## src/rtl/pixel_mix_fifo.sv

```systemverilog
// Background pixel FIFO plus an 8-slot sprite overlay: drops fine-scroll pixels,
// mixes background and sprite indices through their palettes, emits one scanline.
module pixel_mix_fifo #(
    parameter int PIX_W   = 2,
    parameter int SHADE_W = 2,
    parameter int DEPTH   = 16,
    parameter int X_MAX   = 160,
    parameter int NUM_OBP = 2,
    localparam int PAL_W  = (1 << PIX_W) * SHADE_W,
    localparam int SEL_W  = $clog2(NUM_OBP),
    localparam int X_W    = $clog2(X_MAX + 1)
) (
    input  logic               clk_in,
    input  logic               rst_in,
    input  logic               tclk_in,
    input  logic               line_start_in,
    input  logic [2:0]         fine_scroll_in,
    input  logic               pause_in,
    input  logic               bg_push_in,
    input  logic [8*PIX_W-1:0] bg_row_in,
    output logic               bg_ready_out,
    input  logic               obj_merge_in,
    input  logic [8*PIX_W-1:0] obj_row_in,
    input  logic [SEL_W-1:0]   obj_pal_in,
    input  logic               obj_prio_in,
    input  logic               bg_enable_in,
    input  logic               obj_enable_in,
    input  logic [PAL_W-1:0]   bgp_in,
    input  logic [PAL_W-1:0]   obp_in [NUM_OBP],
    output logic [SHADE_W-1:0] pixel_out,
    output logic               pixel_valid_out,
    output logic [X_W-1:0]     x_out,
    output logic               line_done_out,
    output logic               overflow_out
);
    localparam int CNT_W = $clog2(DEPTH + 1);

    typedef enum logic [1:0] {IDLE, DISCARD, RUN, DONE} state_t;

    typedef struct packed {
        logic [PIX_W-1:0] idx;
        logic [SEL_W-1:0] pal;
        logic             prio;
    } slot_t;

    state_t             state_reg, state_next;
    logic [CNT_W-1:0]   bg_count_reg, bg_count_next;
    logic [PIX_W-1:0]   bg_q_reg [DEPTH];
    logic [PIX_W-1:0]   bg_q_next [DEPTH];
    slot_t              ovl_reg [8];
    slot_t              ovl_next [8];
    logic [2:0]         discard_reg, discard_next;
    logic [X_W-1:0]     x_reg, x_next;
    logic [SHADE_W-1:0] pixel_reg, pixel_next;
    logic               valid_reg, valid_next;
    logic               done_reg, done_next;
    logic               overflow_reg, overflow_next;

    logic [PIX_W-1:0]   bg_pix [8];
    logic [PIX_W-1:0]   obj_pix [8];
    logic [SHADE_W-1:0] bgp_shade [1 << PIX_W];
    logic [SHADE_W-1:0] obp_shade [NUM_OBP][1 << PIX_W];

    logic               start, active, pop_en, push_ok, push_drop, merge_ok;
    logic [CNT_W-1:0]   wr_base;

    genvar gi, gj;

    // Unpack rows (pixel 0 sits in the MSBs) and palettes into index-addressable arrays
    generate
        for (gi = 0; gi < 8; gi++) begin : g_row
            assign bg_pix[gi]  = bg_row_in[(7-gi)*PIX_W +: PIX_W];
            assign obj_pix[gi] = obj_row_in[(7-gi)*PIX_W +: PIX_W];
        end
        for (gi = 0; gi < (1 << PIX_W); gi++) begin : g_pal
            assign bgp_shade[gi] = bgp_in[gi*SHADE_W +: SHADE_W];
            for (gj = 0; gj < NUM_OBP; gj++) begin : g_obp
                assign obp_shade[gj][gi] = obp_in[gj][gi*SHADE_W +: SHADE_W];
            end
        end
    endgenerate

    assign bg_ready_out = (bg_count_reg <= CNT_W'(DEPTH - 8));
    assign start        = tclk_in & line_start_in;
    assign active       = (state_reg == DISCARD) || (state_reg == RUN);
    assign pop_en       = tclk_in & ~line_start_in & active & (bg_count_reg != '0)
                          & ~pause_in & ~obj_merge_in;
    assign push_ok      = tclk_in & ~line_start_in & bg_push_in & bg_ready_out;
    assign push_drop    = tclk_in & ~line_start_in & bg_push_in & ~bg_ready_out;
    assign merge_ok     = tclk_in & ~line_start_in & obj_merge_in;
    // A new row lands directly behind whatever survives this cycle's pop
    assign wr_base      = bg_count_reg - CNT_W'(pop_en);

    generate
        for (gi = 0; gi < DEPTH; gi++) begin : g_fifo
            logic [CNT_W:0]   rel;
            logic [PIX_W-1:0] shifted;
            assign rel = (CNT_W+1)'(gi) - {1'b0, wr_base};
            if (gi == DEPTH - 1) begin : g_last
                assign shifted = pop_en ? '0 : bg_q_reg[gi];
            end else begin : g_mid
                assign shifted = pop_en ? bg_q_reg[gi+1] : bg_q_reg[gi];
            end
            assign bg_q_next[gi] = (push_ok && rel < (CNT_W+1)'(8)) ? bg_pix[rel[2:0]] : shifted;
        end

        for (gi = 0; gi < 8; gi++) begin : g_ovl
            slot_t shifted, merged;
            if (gi == 7) begin : g_tail
                assign shifted = '0;
            end else begin : g_body
                assign shifted = ovl_reg[gi+1];
            end
            // Only transparent slots accept a sprite pixel, so the first sprite merged wins
            assign merged = (ovl_reg[gi].idx == '0 && obj_pix[gi] != '0)
                            ? {obj_pix[gi], obj_pal_in, obj_prio_in} : ovl_reg[gi];
            assign ovl_next[gi] = start ? '0 : pop_en ? shifted : merge_ok ? merged : ovl_reg[gi];
        end
    endgenerate

    logic [PIX_W-1:0]   mix_b, mix_o;
    logic               use_obj;
    logic [SHADE_W-1:0] mix_shade;

    assign mix_b     = bg_enable_in ? bg_q_reg[0] : '0;
    assign mix_o     = obj_enable_in ? ovl_reg[0].idx : '0;
    assign use_obj   = (mix_o != '0) && (!ovl_reg[0].prio || mix_b == '0);
    assign mix_shade = use_obj ? obp_shade[ovl_reg[0].pal][mix_o] : bgp_shade[mix_b];

    always_comb begin
        state_next    = state_reg;
        bg_count_next = bg_count_reg;
        discard_next  = discard_reg;
        x_next        = x_reg;
        pixel_next    = pixel_reg;
        valid_next    = 1'b0;
        done_next     = 1'b0;
        overflow_next = overflow_reg;
        if (start) begin
            bg_count_next = '0;
            x_next        = '0;
            overflow_next = 1'b0;
            discard_next  = fine_scroll_in;
            state_next    = (fine_scroll_in != 3'd0) ? DISCARD : RUN;
        end else begin
            if (push_drop) begin
                overflow_next = 1'b1;
            end
            bg_count_next = wr_base + (push_ok ? CNT_W'(8) : CNT_W'(0));
            if (pop_en) begin
                if (state_reg == DISCARD) begin
                    discard_next = discard_reg - 3'd1;
                    if (discard_reg == 3'd1) begin
                        state_next = RUN;
                    end
                end else begin
                    valid_next = 1'b1;
                    pixel_next = mix_shade;
                    x_next     = x_reg + X_W'(1);
                    if (x_reg == X_W'(X_MAX - 1)) begin
                        done_next  = 1'b1;
                        state_next = DONE;
                    end
                end
            end
        end
    end

    always_ff @(posedge clk_in or posedge rst_in) begin
        if (rst_in) begin
            state_reg    <= IDLE;
            bg_count_reg <= '0;
            discard_reg  <= '0;
            x_reg        <= '0;
            pixel_reg    <= '0;
            valid_reg    <= 1'b0;
            done_reg     <= 1'b0;
            overflow_reg <= 1'b0;
            for (int i = 0; i < DEPTH; i++) bg_q_reg[i] <= '0;
            for (int i = 0; i < 8; i++) ovl_reg[i] <= '0;
        end else begin
            state_reg    <= state_next;
            bg_count_reg <= bg_count_next;
            discard_reg  <= discard_next;
            x_reg        <= x_next;
            pixel_reg    <= pixel_next;
            valid_reg    <= valid_next;
            done_reg     <= done_next;
            overflow_reg <= overflow_next;
            for (int i = 0; i < DEPTH; i++) bg_q_reg[i] <= bg_q_next[i];
            for (int i = 0; i < 8; i++) ovl_reg[i] <= ovl_next[i];
        end
    end

    assign pixel_out       = pixel_reg;
    assign pixel_valid_out = valid_reg;
    assign x_out           = x_reg;
    assign line_done_out   = done_reg;
    assign overflow_out    = overflow_reg;
endmodule

```

## config.mk

```make
export PLATFORM = ihp-sg13g2
export DESIGN_NAME = pixel_mix_fifo
export DESIGN_NICKNAME = d
export VERILOG_FILES = /design/src/rtl/pixel_mix_fifo.sv
export SDC_FILE = /design/constraint.sdc
export NUM_CORES = 1
export LEC_CHECK = 0
export BUFFER_PORTS_ARGS = -buffer_cell sg13g2_buf_2
export CAP_MARGIN = 20
export CELL_PAD_IN_SITES_DETAIL_PLACEMENT = 0
export CELL_PAD_IN_SITES_GLOBAL_PLACEMENT = 1
export CORE_MARGIN = 24
export CORE_UTILIZATION = 45
export DETAILED_ROUTE_END_ITERATION = 12
export PLACE_DENSITY_LB_ADDON = 0.1
export SLEW_MARGIN = 40
export SYNTH_ARGS = -nofsm -noshare
export SYNTH_HDL_FRONTEND = slang
export SYNTH_SLANG_ARGS = --single-unit
```

## constraint.sdc

```tcl
create_clock -name clk_in -period 2.1 [get_ports clk_in]
set_input_delay 0.21 -clock clk_in [delete_from_list [all_inputs] [get_ports clk_in]]
set_output_delay 0.21 -clock clk_in [all_outputs]
set_load 0.005 [all_outputs]
```

# [Word level (Yosys, flattened, before mapping)]
# Index checks and enable logic that the tools add are counted.
[word_totals] memories=0 latch_bits=0 romBits=0 elab_cells=381 output_inout_bits=14 reg_bits=87 ramBits=0 input_bits=70
[classes] order_cmp=36 shifts=0 bitwise_logic=35 n_mul=0 n_addsub=20 n_reduce_logical=89 mux=147 n_div=0 eq_ne=6
[op_table] op="$mux W2" count=77
[op_table] op="$mux W4" count=33
[op_table] op="$bmux W2 S3" count=16
[op_table] op="$lt A6 B4 Y1 const B" count=16
[op_table] op="$ge A4 B4 Y1 const B" count=16
[op_table] op="$not A3 Y4" count=16
[op_table] op="$reduce_bool A2 Y1" count=28
[op_table] op="$mux W8" count=6
[op_table] op="$sub A4 B5 Y6 const A" count=8
[op_table] op="$reduce_bool A3 Y1" count=11
[op_table] op="$logic_and A1 B1 Y1" count=25
[op_table] op="$sub A3 B5 Y6 const A" count=4
[op_table] op="$reduce_and A2 Y1" count=10
[op_table] op="$logic_not A2 Y1" count=9
[op_table] op="$sub A1 B5 Y6 const A" count=2
[op_table] op="$sub A2 B5 Y6 const A" count=2
[op_table] op="$and A1 B1 Y1" count=10
[op_table] op="$mux W1" count=9
[op_table] op="$mux W3" count=3
[op_table] op="$add A8 B1 Y8 const B" count=1
[op_table] op="$bmux W2 S2" count=2
[op_table] op="$eq A8 B8 Y1 const B" count=1
[op_table] op="$ge A3 B3 Y1 const B" count=2
[op_table] op="$not A1 Y1" count=6
[op_table] op="17 further kinds" count=20

# [Logic depth before layout (Yosys ltp)]
# Gate-level depths: netlist of run 1.
[logic_depth] depth_word=13 depth_mapped=10

# [Worst setup path before layout of run 1]
# No wires, ideal clock.
[synth_timing] path_type="register -> register" from="register state_reg[1]" to="register bg_q_reg[23] (netlist name)" setup_time_ps=122 t_arrival_ps=1387 path_buffers=3 synth_period_minus_slack_ps=1509 path_stages_with_launch=11 path_slack_ps=591 t_required_ps=1978 path_cell_list="dfrbpq_1 buf_8 xor2_1 and3_1 buf_4 mux2_1 buf_2 a221oi_1 nor2b_1 a21oi_1 mux2_1"
[synth_between] elab_chain_len=13
[synth_lines] element="start, declared" line="46" source="state_t state_reg, state_next;"
[synth_lines] element="start signal, assigned" line="182" source="state_reg <= state_next;"
[synth_lines] element="$eq A2 B1 Y1 / $eq A2 B2 Y1 (equally long branches)" line="85" source="assign active = (state_reg == DISCARD) || (state_reg == RUN);"
[synth_lines] element="$logic_or A1 B1 Y1 *" line="85"
[synth_lines] element="$and A1 B1 Y1 * (2 in series)" line="86" source="assign pop_en = tclk_in & ~line_start_in & active & (bg_count_reg != '0)"
[synth_lines] element="$and A1 B1 Y1 * (2 in series)" line="87" source="& ~pause_in & ~obj_merge_in;"
[synth_lines] element="$sub A5 B1 Y5" line="92" source="assign wr_base = bg_count_reg - CNT_W'(pop_en);"
[synth_lines] element="$sub A3 B5 Y6" line="98" source="assign rel = (CNT_W+1)'(gi) - {1'b0, wr_base};"
[synth_lines] element="$not A3 Y4 (not written as such)" line="104" source="assign bg_q_next[gi] = (push_ok && rel < (CNT_W+1)'(8)) ? bg_pix[rel[2:0]] : shifted;"
[synth_lines] element="$bmux W2 S3" line="104"
[synth_lines] element="$mux W2 (not written as such) (2 in series)" line="104"
[synth_lines] element="$mux W2" line="104"
[synth_lines] element="end, declared" line="48" source="logic [PIX_W-1:0] bg_q_reg [DEPTH];"
# Every way passes the cells marked *; elsewhere a longest branch is shown, timed or not. The select of a mux whose other input is x is not followed.
# A chain may end at the register's enable or synchronous reset.

# [Final worst setup path of run 1]
[layout_timing] from="register state_reg[1]" to="register bg_q_reg[12] (netlist name)"
[layout_between] elab_chain_len=13
[layout_lines] element="$eq A2 B1 Y1 / $eq A2 B2 Y1 (equally long branches)" line="85"
[layout_lines] element="$logic_or A1 B1 Y1 *" line="85"
[layout_lines] element="$and A1 B1 Y1 * (2 in series)" line="86"
[layout_lines] element="$and A1 B1 Y1 * (2 in series)" line="87"
[layout_lines] element="$sub A5 B1 Y5" line="92"
[layout_lines] element="$sub A4 B5 Y6" line="98"
[layout_lines] element="$not A3 Y4 (not written as such)" line="104"
[layout_lines] element="$bmux W2 S3" line="104"
[layout_lines] element="$mux W2 (not written as such) (2 in series)" line="104"
[layout_lines] element="$mux W2" line="104"
# Marks and branches as above.

==> results of run 1 <==
power groups by stage:
stage / clock network (uW) / logic (uW) / registers, uW
3_3_place_gp: 0 / 970 / 2950
2_1_floorplan: 0 / 747 / 2880
4_1_cts: 1720 / 998 / 2940
3_5_place_dp: 0 / 984 / 2960
5_1_grt: 1780 / 1100 / 2970
6_report: 1680 / 996 / 2940
area by class of cell:
cell class              instances  area share, %
multi-input cells             556           47.3
flip-flops and latches         87           33.5
repair buffers                171           11.1
clock buffers                  17           5.89
clock inverters                 9          0.385
inverters                      43           1.84
worst paths after layout:
kind                                     startpoint                              end
min in group asynchronous                    rst_in  g_ovl[1].shifted[0]$_DFFE_PP0P_
setup reg to reg           state_reg[1]$_DFFE_PP0P_         bg_q_reg[12]$_DFFE_PP0P_
hold reg to reg             bg_q_reg[0]$_DFFE_PP0P_          bg_q_reg[0]$_DFFE_PP0P_
setup / recovery           state_reg[1]$_DFFE_PP0P_         bg_q_reg[12]$_DFFE_PP0P_
max in group asynchronous                    rst_in  g_ovl[3].shifted[1]$_DFFE_PP0P_
hold / removal                    fine_scroll_in[2]       discard_reg[2]$_DFFE_PP0P_
logic make-up (layout without fill, tap and decap cells):
logic type	Yosys count	in the layout	share of synthesized area (%)
flip-flops	87	87	38.6
AO/OA/AOI/OAI	163	163	15.0
multiplexers	76	76	13.6
buffers and inverters	100	240	6.90
XOR/XNOR	17	17	2.24
AND/OR/NAND/NOR	300	300	23.7
per-layer routing:
layer / wire length [microns] / GRT usage (%) / vias to the layer above
Metal1: - / - / 2980
Metal2: 13400 / 20.7 / 2764
Metal3: 11000 / 12.4 / 160
Metal4: 902 / 0 / 0
Metal5: 0 / 0 / -
cell usage in the layout (no fill, tap or decap), types with 11 or more instances in the layout:
master,instances
nor2_1,57
a221oi_1,22
buf_16,16
inv_1,52
nor4_1,17
a21oi_1,58
buf_1,87
o21ai_1,54
nand4_1,11
nand3_1,47
buf_2,83
nand2_1,94
a22oi_1,26
nor3_1,13
dfrbpq_1,87
and2_1,20
mux2_1,69
worst reg2reg max path, stage delays in order, from the launching register on:
cell      delay (ps)
dfrbpq_1         260
xor2_1           220
buf_1            130
and4_1           340
buf_1            190
nand3_1          130
and2_1           120
and2_1            70
mux4_1           250
o21ai_1          110
stage by stage:
stage / worst slack, ps / util [%] / power, uW / cells
floorplan: 177 / - / 3630 / 743
CTS: 147 / 53.8 / 5650 / 883
finish: 156 / 53.8 / 5620 / 883
detailed placement: 178 / 50.4 / 3950 / 857
global route: 29.6 / 53.8 / 5850 / 883
global placement: 160 / 50.4 / 3920 / 857
==> summary.md, run 1 <==
| Metric | Value |
|---|---|
| Fin Setup TNS | 0 ps |
| Max H-tree Level | 4 |
| Vias in the first global route | 5932 |
| Synth Instances | 743 |
| Total track usage | 8.06% |
| Mapped Nets | 813 |
| Fmax | 0.515 GHz |
| Slew Viols, Final | 0 |
| Hold path depth | 3 |
| Family with the most delay on the worst path | simple AND/OR/NAND/NOR gates |
| Max stage delay on crit path | 340 ps |
| Initial Utilization | 46.7% |
| Initial antenna violation count | 0 |
| Final net count | 946 |
| Cell Chain, Critical Path | xor2_1, buf_1, and4_1, buf_1, nand3_1, and2_1, and2_1, mux4_1, o21ai_1 |
| Io pins | 84 |
| DIE AREA | 0.0419 sq mm |
| Post_cts resized | 0 |
| Reg2Reg Depth | 9 |
| Gate power share | 17.7% |
| First-pass GRT wire length | 39200 microns |
| Hold_buf cts | 0 |
| WHS | 81.8 ps |
| Flop2flop setup slack | 160 ps |
| Max Cap Violations | 0 |
| Crit path DAT | 2110 ps |
| Post-synth top flop | dfrbpq_1 |
| CP startpoint kind | flop |
| Synth Cell Area | 0.0110 sq mm |
| P_sw | 1200 uW |
| Routed WL per cell | 28.6 microns |
| Fin crit period | 1940 ps |
| Vias per inst | 6.69 |
| Cts bufs inserted | 17 |
| Fin area | 0.0127 sq mm |
| Cell taking the most area after synthesis | dfrbpq_1 |
| Synth Warn # | 1 |
| Critical path fanouts, max | 8 |
| DP Area | 0.0119 sq mm |
| Routed vias | 5904 |
| Hold WC Path Type | input pin to flop |
| PortBufs | 79 |
| Critical Path RT | 2260 ps |
| Switching Share | 21.4% |
| Top post-synthesis cells by count | nand2_1, dfrbpq_1, mux2_1 |
| RSZ-0062 raised after global routing | no |
| P_leak | 0.753 uW |
| Post-synthesis sequential area ratio | 38.6% |
| Top-count cell post-synth | nand2_1 |
| Area delta synth->final | 15.2% |
| # diodes | 0 |
| Status | complete, but fails checks |
| VDD IR max | 9820 uV |
| Number of synthesized register bits | 87 |
| Layout cell share with drive strength beyond 1 | 12.3% |
| Antenna-violating nets left | 0 |
| Clock power share | 30.0% |
| Largest net degree at the start of global routing | 17 |
| Failing checks | fanout limit |
| Bufs and invs on worst path | 2 |
| Total clock sinks | 87 |
| Max-fanout violation count | 1 |
| Critical path capture point type | flop |
| Std-Cell Rows | 40 |
| Bufs on Longest Clock Path | 2 |
| Crit. path cell count | 9 |
| Die width | 205 microns |
| Internal power | 4410 uW |
| Sequential Power Share | 52.3% |
| Max-slew headroom | 83.3% |
| Yosys cell types | 35 |
| TritonCTS clock tree | done |
| Postcts setup bufs | 0 |
| Ranking of synthesized cells by area | dfrbpq_1, mux2_1, nand2_1, a21oi_1, o21ai_1 |
| Reg area | 0.00426 sq mm |
| CP Class | flop to flop |
| Max reg flops | 32 |
| DRT iter0 DRCs | 357 |
| RD Place Congestion | 0.558 |
| Total Wirelength | 25300 microns |
| Clock transition at the registers of the reported paths | 30 ps |
| GR Overflow Total | 0 |
| Total power per unit cell area | 442 mW/mm^2 |
| Well Taps | 0 |
| Slowest stage cell, crit path | and4_1 |
| Synthesized area per cell | 14.9 sq um |
| Fillers | 1348 |
| Final setup viols | 0 |
| DP Wirelength | 20400 microns |
| Area taken by multi-input logic gates | 0.00601 sq mm |
| Core ar. | 0.0237 sq mm |
| Drt drc | 0 |
| CTS root buf | buf_8 |
| Drt pass-1 iters | 5 |
| Die height | 205 microns |
| Final Hold Fails | 0 |
| Layout Skew | 5.79 ps |
| Period utilization | 92.6% |
| Slew @ Worst Pin | 418 ps |
| Yosys top cell area share | 38.6% |
| Clock Latency Late Sink | 300 ps |
No activity file was read; power rests on OpenSTA's default activity.
==> run 2: changes to the inputs <==
Settings changed: CORE_UTILIZATION 45 to 42.
Clock period 2.1 ns to 1.7 ns, I/O delays scaled along.
==> run 2 against run 1 <==
The run still ends with fanout limit unresolved; register-to-register slack worse by 90 ps; sequential power up 23%; die area up 5.4%; non-clock buffer count up 31; global-route usage down 0.52 points; critical path type unchanged.
==> summary.md, run 2 (synthesis gave the netlist of run 1 again) <==
| Metric | Value |
|---|---|
| Status | complete, but fails checks |
| Failing checks | fanout limit |
| Layout cell share with drive strength beyond 1 | 15.8% |
| GR Util Metal2 | 19.0% |
| # diodes | 0 |
| Commonest non-fill, non-tap cell in the layout | buf_2 |
| Metal4 wire len | 674 microns |
| Cts bufs inserted | 17 |
| Total power per unit cell area | 532 mW/mm^2 |
| DR WL Metal3 | 11200 microns |
| Drt drc | 0 |
| VDD IR max | 12000 uV |
| TritonCTS clock tree | done |
| Initial Utilization | 43.0% |
| First-pass GRT wire length | 39300 microns |
| Reg2reg end | bg_q_reg[31]$_DFFE_PP0P_ |
| Hold WC Path Type | input pin to flop |
| GR Util Metal4 | 0.0197% |
| Max H-tree Level | 4 |
| WL Metal2 | 13400 microns |
| Die width | 210 microns |
| RD Place Congestion | 0.557 |
| DP Area | 0.0122 sq mm |
| Setup crit start | state_reg[1]$_DFFE_PP0P_ |
| WHS | 46.6 ps |
| Period utilization | 96.4% |
| Total Wirelength | 25400 microns |
| Sequential Power Share | 52.0% |
| Std-Cell Rows | 42 |
| Core ar. | 0.0257 sq mm |
| Routed WL per cell | 27.7 microns |
| Critical path capture point type | flop |
| DP Wirelength | 20500 microns |
| Clock transition at the registers of the reported paths | 30 ps |
| Bufs on Longest Clock Path | 2 |
| Vias per inst | 6.58 |
| Io pins | 84 |
| Layout Skew | 4.52 ps |
| Fillers | 1536 |
| Metal3 global-route usage | 11.9% |
| Flop2flop setup slack | 60 ps |
| Crit path capture | bg_q_reg[31]$_DFFE_PP0P_ |
| PortBufs | 79 |
| Reg2Reg Depth | 8 |
| P_leak | 0.848 uW |
| Switching Share | 21.4% |
| Die height | 210 microns |
| Internal power | 5490 uW |
| Routed vias | 6016 |
| Crit path DAT | 1820 ps |
| Max-slew headroom | 85.6% |
| Well Taps | 0 |
| Fmax | 0.610 GHz |
| Max-fanout violation count | 1 |
| GRT busiest layer | Metal2 |
| GR Overflow Total | 0 |
| DIE AREA | 0.0442 sq mm |
| Clock power share | 29.8% |
| Total clock sinks | 87 |
| Final net count | 977 |
| Slew @ Worst Pin | 360 ps |
| Reg area | 0.00426 sq mm |
| CTS root buf | buf_8 |
| Final setup viols | 0 |
| Fin area | 0.0131 sq mm |
| DRT iter0 DRCs | 304 |
| Clock Latency Late Sink | 300 ps |
| CP Class | flop to flop |
| Hold_buf cts | 0 |
| Fin Setup TNS | 0 ps |
| Slew Viols, Final | 0 |
| Area taken by multi-input logic gates | 0.00606 sq mm |
| Commonest non-fill, non-tap cells in the layout | buf_2, nand2_1, buf_1, dfrbpq_1, mux2_1 |
| RSZ-0062 raised after global routing | no |
| Total track usage | 7.53% |
| Initial antenna violation count | 0 |
| P_sw | 1490 uW |
| Final Hold Fails | 0 |
| Critical Path RT | 1880 ps |
| Area delta synth->final | 18.9% |
| Gate power share | 18.2% |
| Vias in the first global route | 6041 |
| CP startpoint kind | flop |
| RR Startpoint | state_reg[1]$_DFFE_PP0P_ |
| Max reg flops | 32 |
| Largest net degree at the start of global routing | 17 |
| Antenna-violating nets left | 0 |
| Drt pass-1 iters | 5 |
| Critical path fanouts, max | 6 |
| Max Cap Violations | 0 |
| Fin crit period | 1640 ps |
-- run 2: final cells by class --
cell class | count | area share (%)
clock buffer | 17 | 5.71
clock inverter | 9 | 0.373
inverter | 43 | 1.80
multi-input combinational | 556 | 46.2
sequential | 87 | 32.5
timing repair buffer | 202 | 13.4
-- run 2: critical path, stage by stage (launching register included) --
cell and delay (ps):
dfrbpq_1 200, xor2_1 190, and3_2 240, buf_1 100, mux2_1 160, a221oi_1 270
mux2_2 220, o21ai_1 70, and2_1 80
-- run 2: how the worst min path moves through the flow --
stage                                          startpoint                               to  slack [ps]  depth (start not counted)
after floorplan                         fine_scroll_in[0]       discard_reg[0]$_DFFE_PP0P_         270                          2
after global placement    g_ovl[4].shifted[2]$_DFFE_PP0P_  g_ovl[3].shifted[2]$_DFFE_PP0P_         280                          2
after detailed placement  g_ovl[4].shifted[3]$_DFFE_PP0P_  g_ovl[3].shifted[3]$_DFFE_PP0P_         290                          2
after CTS                               fine_scroll_in[0]       discard_reg[0]$_DFFE_PP0P_          30                          3
after global routing                    fine_scroll_in[1]       discard_reg[1]$_DFFE_PP0P_          30                          3
final                                   fine_scroll_in[0]       discard_reg[0]$_DFFE_PP0P_          50                          3
-- run 2: repair_timing --
| item | CTS | global route |
|---|---|---|
| endpoints found under the setup margin | 0 | 28 |
| gates resized for setup | 0 | 14 |
| setup buffers | 0 | 6 |
-- run 2: power groups by stage --
stage | sequential (uW) | combinational [uW] | clock (uW)
floorplan | 3550 | 923 | 0
global placement | 3650 | 1230 | 0
detailed placement | 3660 | 1250 | 0
CTS | 3640 | 1260 | 2110
global route | 3680 | 1420 | 2190
finish | 3630 | 1270 | 2080
-- run 2: layer usage --
layer / vias up / share of wire, %
Metal2: 2827 / 53
Metal1: 3060 / -
Metal5: - / 0.016
Metal4: 2 / 2.7
Metal3: 127 / 44
-- run 2: stage by stage --
stage / power (uW) / util [%] / instances / setup slack [ps]
final: 6980 / 51.1 / 914 / 61.9
after global routing: 7290 / 51.1 / 914 / 1.68
after floorplan: 4470 / - / 743 / 191
after detailed placement: 4910 / 47.5 / 882 / -7.93
after CTS: 7010 / 50.7 / 908 / 17.5
after global placement: 4890 / 47.5 / 882 / 27.2
==> run 3: changes to the inputs <==
Settings changed: MAX_ROUTING_LAYER from default to Metal4.
==> run 3 against run 2 <==
The run still ends with fanout limit unresolved; clock skew barely moved; fmax up 2.3%; register-to-register slack better by 40 ps; setup slack better by 36 ps; clock power about the same; first-iteration DRC count increased by 18%; combinational power barely moved; non-clock buffer count did not move; critical endpoint is now bg_q_reg[12]$_DFFE_PP0P_; largest cell class unchanged; largest power group unchanged; highest routed layer is now Metal4.
==> summary.md, run 3 (synthesis gave the netlist of run 1 again) <==
| Metric | Value |
|---|---|
| Critical Path RT | 1860 ps |
| Fillers | 1536 |
| Slew @ Worst Pin | 363 ps |
| Max reg flops | 32 |
| Core ar. | 0.0257 sq mm |
| Vias per inst | 6.52 |
| Fin crit period | 1600 ps |
| Total power per unit cell area | 531 mW/mm^2 |
| Area delta synth->final | 18.9% |
| Failing checks | fanout limit |
| Layout cell share with drive strength beyond 1 | 15.8% |
| Hold WC Path Type | input pin to flop |
| VDD IR max | 12000 uV |
| Routed WL per cell | 27.7 microns |
| Worst setup margin | 98.2 ps |
| Total track usage | 10.5% |
| Clock power share | 29.7% |
| CP Class | flop to flop |
| Largest net degree at the start of global routing | 17 |
| Io pins | 84 |
| RD Place Congestion | 0.694 |
| Crit path DAT | 1760 ps |
| CP startpoint kind | flop |
| Reg2Reg Depth | 9 |
| Total clock sinks | 87 |
| # diodes | 0 |
| Total Wirelength | 25300 microns |
| TritonCTS clock tree | done |
| Setup WS pre-CTS | -7.93 ps |
| Drt pass-1 iters | 4 |
| Fin area | 0.0131 sq mm |
| Commonest non-fill, non-tap cells in the layout | buf_2, nand2_1, buf_1, dfrbpq_1, mux2_1 |
| First-pass GRT wire length | 39400 microns |
| Bufs on Longest Clock Path | 2 |
| Sequential Power Share | 52.0% |
| Switching Share | 21.3% |
| Slew Viols, Final | 0 |
| Routed vias | 5962 |
| DP Wirelength | 20500 microns |
| RSZ-0062 raised after global routing | no |
| P_leak | 0.848 uW |
| Post-Place Cells | 882 |
| Gate power share | 18.2% |
| Layout Skew | 4.63 ps |
| Internal power | 5490 uW |
| P_sw | 1480 uW |
| Initial antenna violation count | 0 |
| Clock Latency Late Sink | 300 ps |
| Final Hold Fails | 0 |
| Pwr Total | 6970 uW |
| Max H-tree Level | 4 |
| DP Area | 0.0122 sq mm |
| Max-slew headroom | 85.5% |
| CTS root buf | buf_8 |
| Max Cap Violations | 0 |
| Vias in the first global route | 6084 |
| Fmax | 0.624 GHz |
| Well Taps | 0 |
| Non-Filler Instances | 914 |
| Std-Cell Rows | 42 |
| Critical path fanouts, max | 8 |
| Final net count | 977 |
| DIE AREA | 0.0442 sq mm |
| Die height | 210 microns |
| Status | complete, but fails checks |
| Die width | 210 microns |
| DRT iter0 DRCs | 360 |
| Hold path depth | 3 |
| Drt drc | 0 |
| Initial Utilization | 43.0% |
| Antenna-violating nets left | 0 |
| GR Overflow Total | 0 |
| Cts bufs inserted | 17 |
| Clock transition at the registers of the reported paths | 30 ps |
| PortBufs | 79 |
| Period utilization | 94.2% |
| Final setup viols | 0 |
| Commonest non-fill, non-tap cell in the layout | buf_2 |
| Critical path capture point type | flop |
| Max-fanout violation count | 1 |
## run 3: area by class of cell
cell class,instances,area (sq um),share of cell area (%)
multi-input combinational,556,6060,46.2
inverter,43,236,1.80
clock inverter,9,49.0,0.373
sequential,87,4260,32.5
clock buffer,17,749,5.71
timing repair buffer,202,1760,13.4
## run 3: final timing paths
| kind | startpoint | slack, ps | to |
|---|---|---|---|
| worst max-delay path | state_reg[1]$_DFFE_PP0P_ | 100 | bg_q_reg[12]$_DFFE_PP0P_ |
| worst min-delay path | fine_scroll_in[2] | 50 | discard_reg[2]$_DFFE_PP0P_ |
| worst max register to register | state_reg[1]$_DFFE_PP0P_ | 100 | bg_q_reg[12]$_DFFE_PP0P_ |
| worst min register to register | g_ovl[4].shifted[3]$_DFFE_PP0P_ | 290 | g_ovl[3].shifted[3]$_DFFE_PP0P_ |
| max in group asynchronous | rst_in | 1010 | bg_q_reg[20]$_DFFE_PP0P_ |
| min in group asynchronous | rst_in | 150 | pixel_out[1]$_DFFE_PP0P_ |
## run 3: per-stage QoR
step                hold WS [ps]  TNS (ps)  utilization (%)
floorplan                    266         0                -
global placement             280         0             47.5
detailed placement           286     -16.1             47.5
CTS                         29.2         0             50.7
global route                29.3         0             51.1
finish                      47.7         0             51.1
## run 3: routing by layer
metal   vias to the layer above  global-route usage [%]  part of all wire, %  wire length (microns)
Metal3                      137                    11.8                   44                  11200
Metal5                        -                       -                    0                      0
Metal1                     3052                       -                    -                      -
Metal4                        0                  0.0197                  3.2                    801
Metal2                     2773                    19.2                   53                  13400
## run 3: timing repair
action	4_1_cts	5_1_grt
hold buffers	0	0
setup buffers	0	6
endpoints found under the setup margin	0	28
resized for setup	0	14
## run 3: worst max-delay path, cell delays in order, from the launching register on
cell      delay, ps
dfrbpq_1        190
xor2_1          180
buf_2           120
and4_2          220
buf_8           110
nand3_1         110
and2_1          110
and2_1           70
mux4_1          250
o21ai_1         110
## run 3: power groups by stage
stage                     clock network, uW  logic, uW  registers, uW
after floorplan                           0        923           3550
after global placement                    0       1230           3650
after detailed placement                  0       1250           3660
after CTS                              2110       1260           3640
after global routing                   2190       1420           3680
final                                  2070       1270           3630
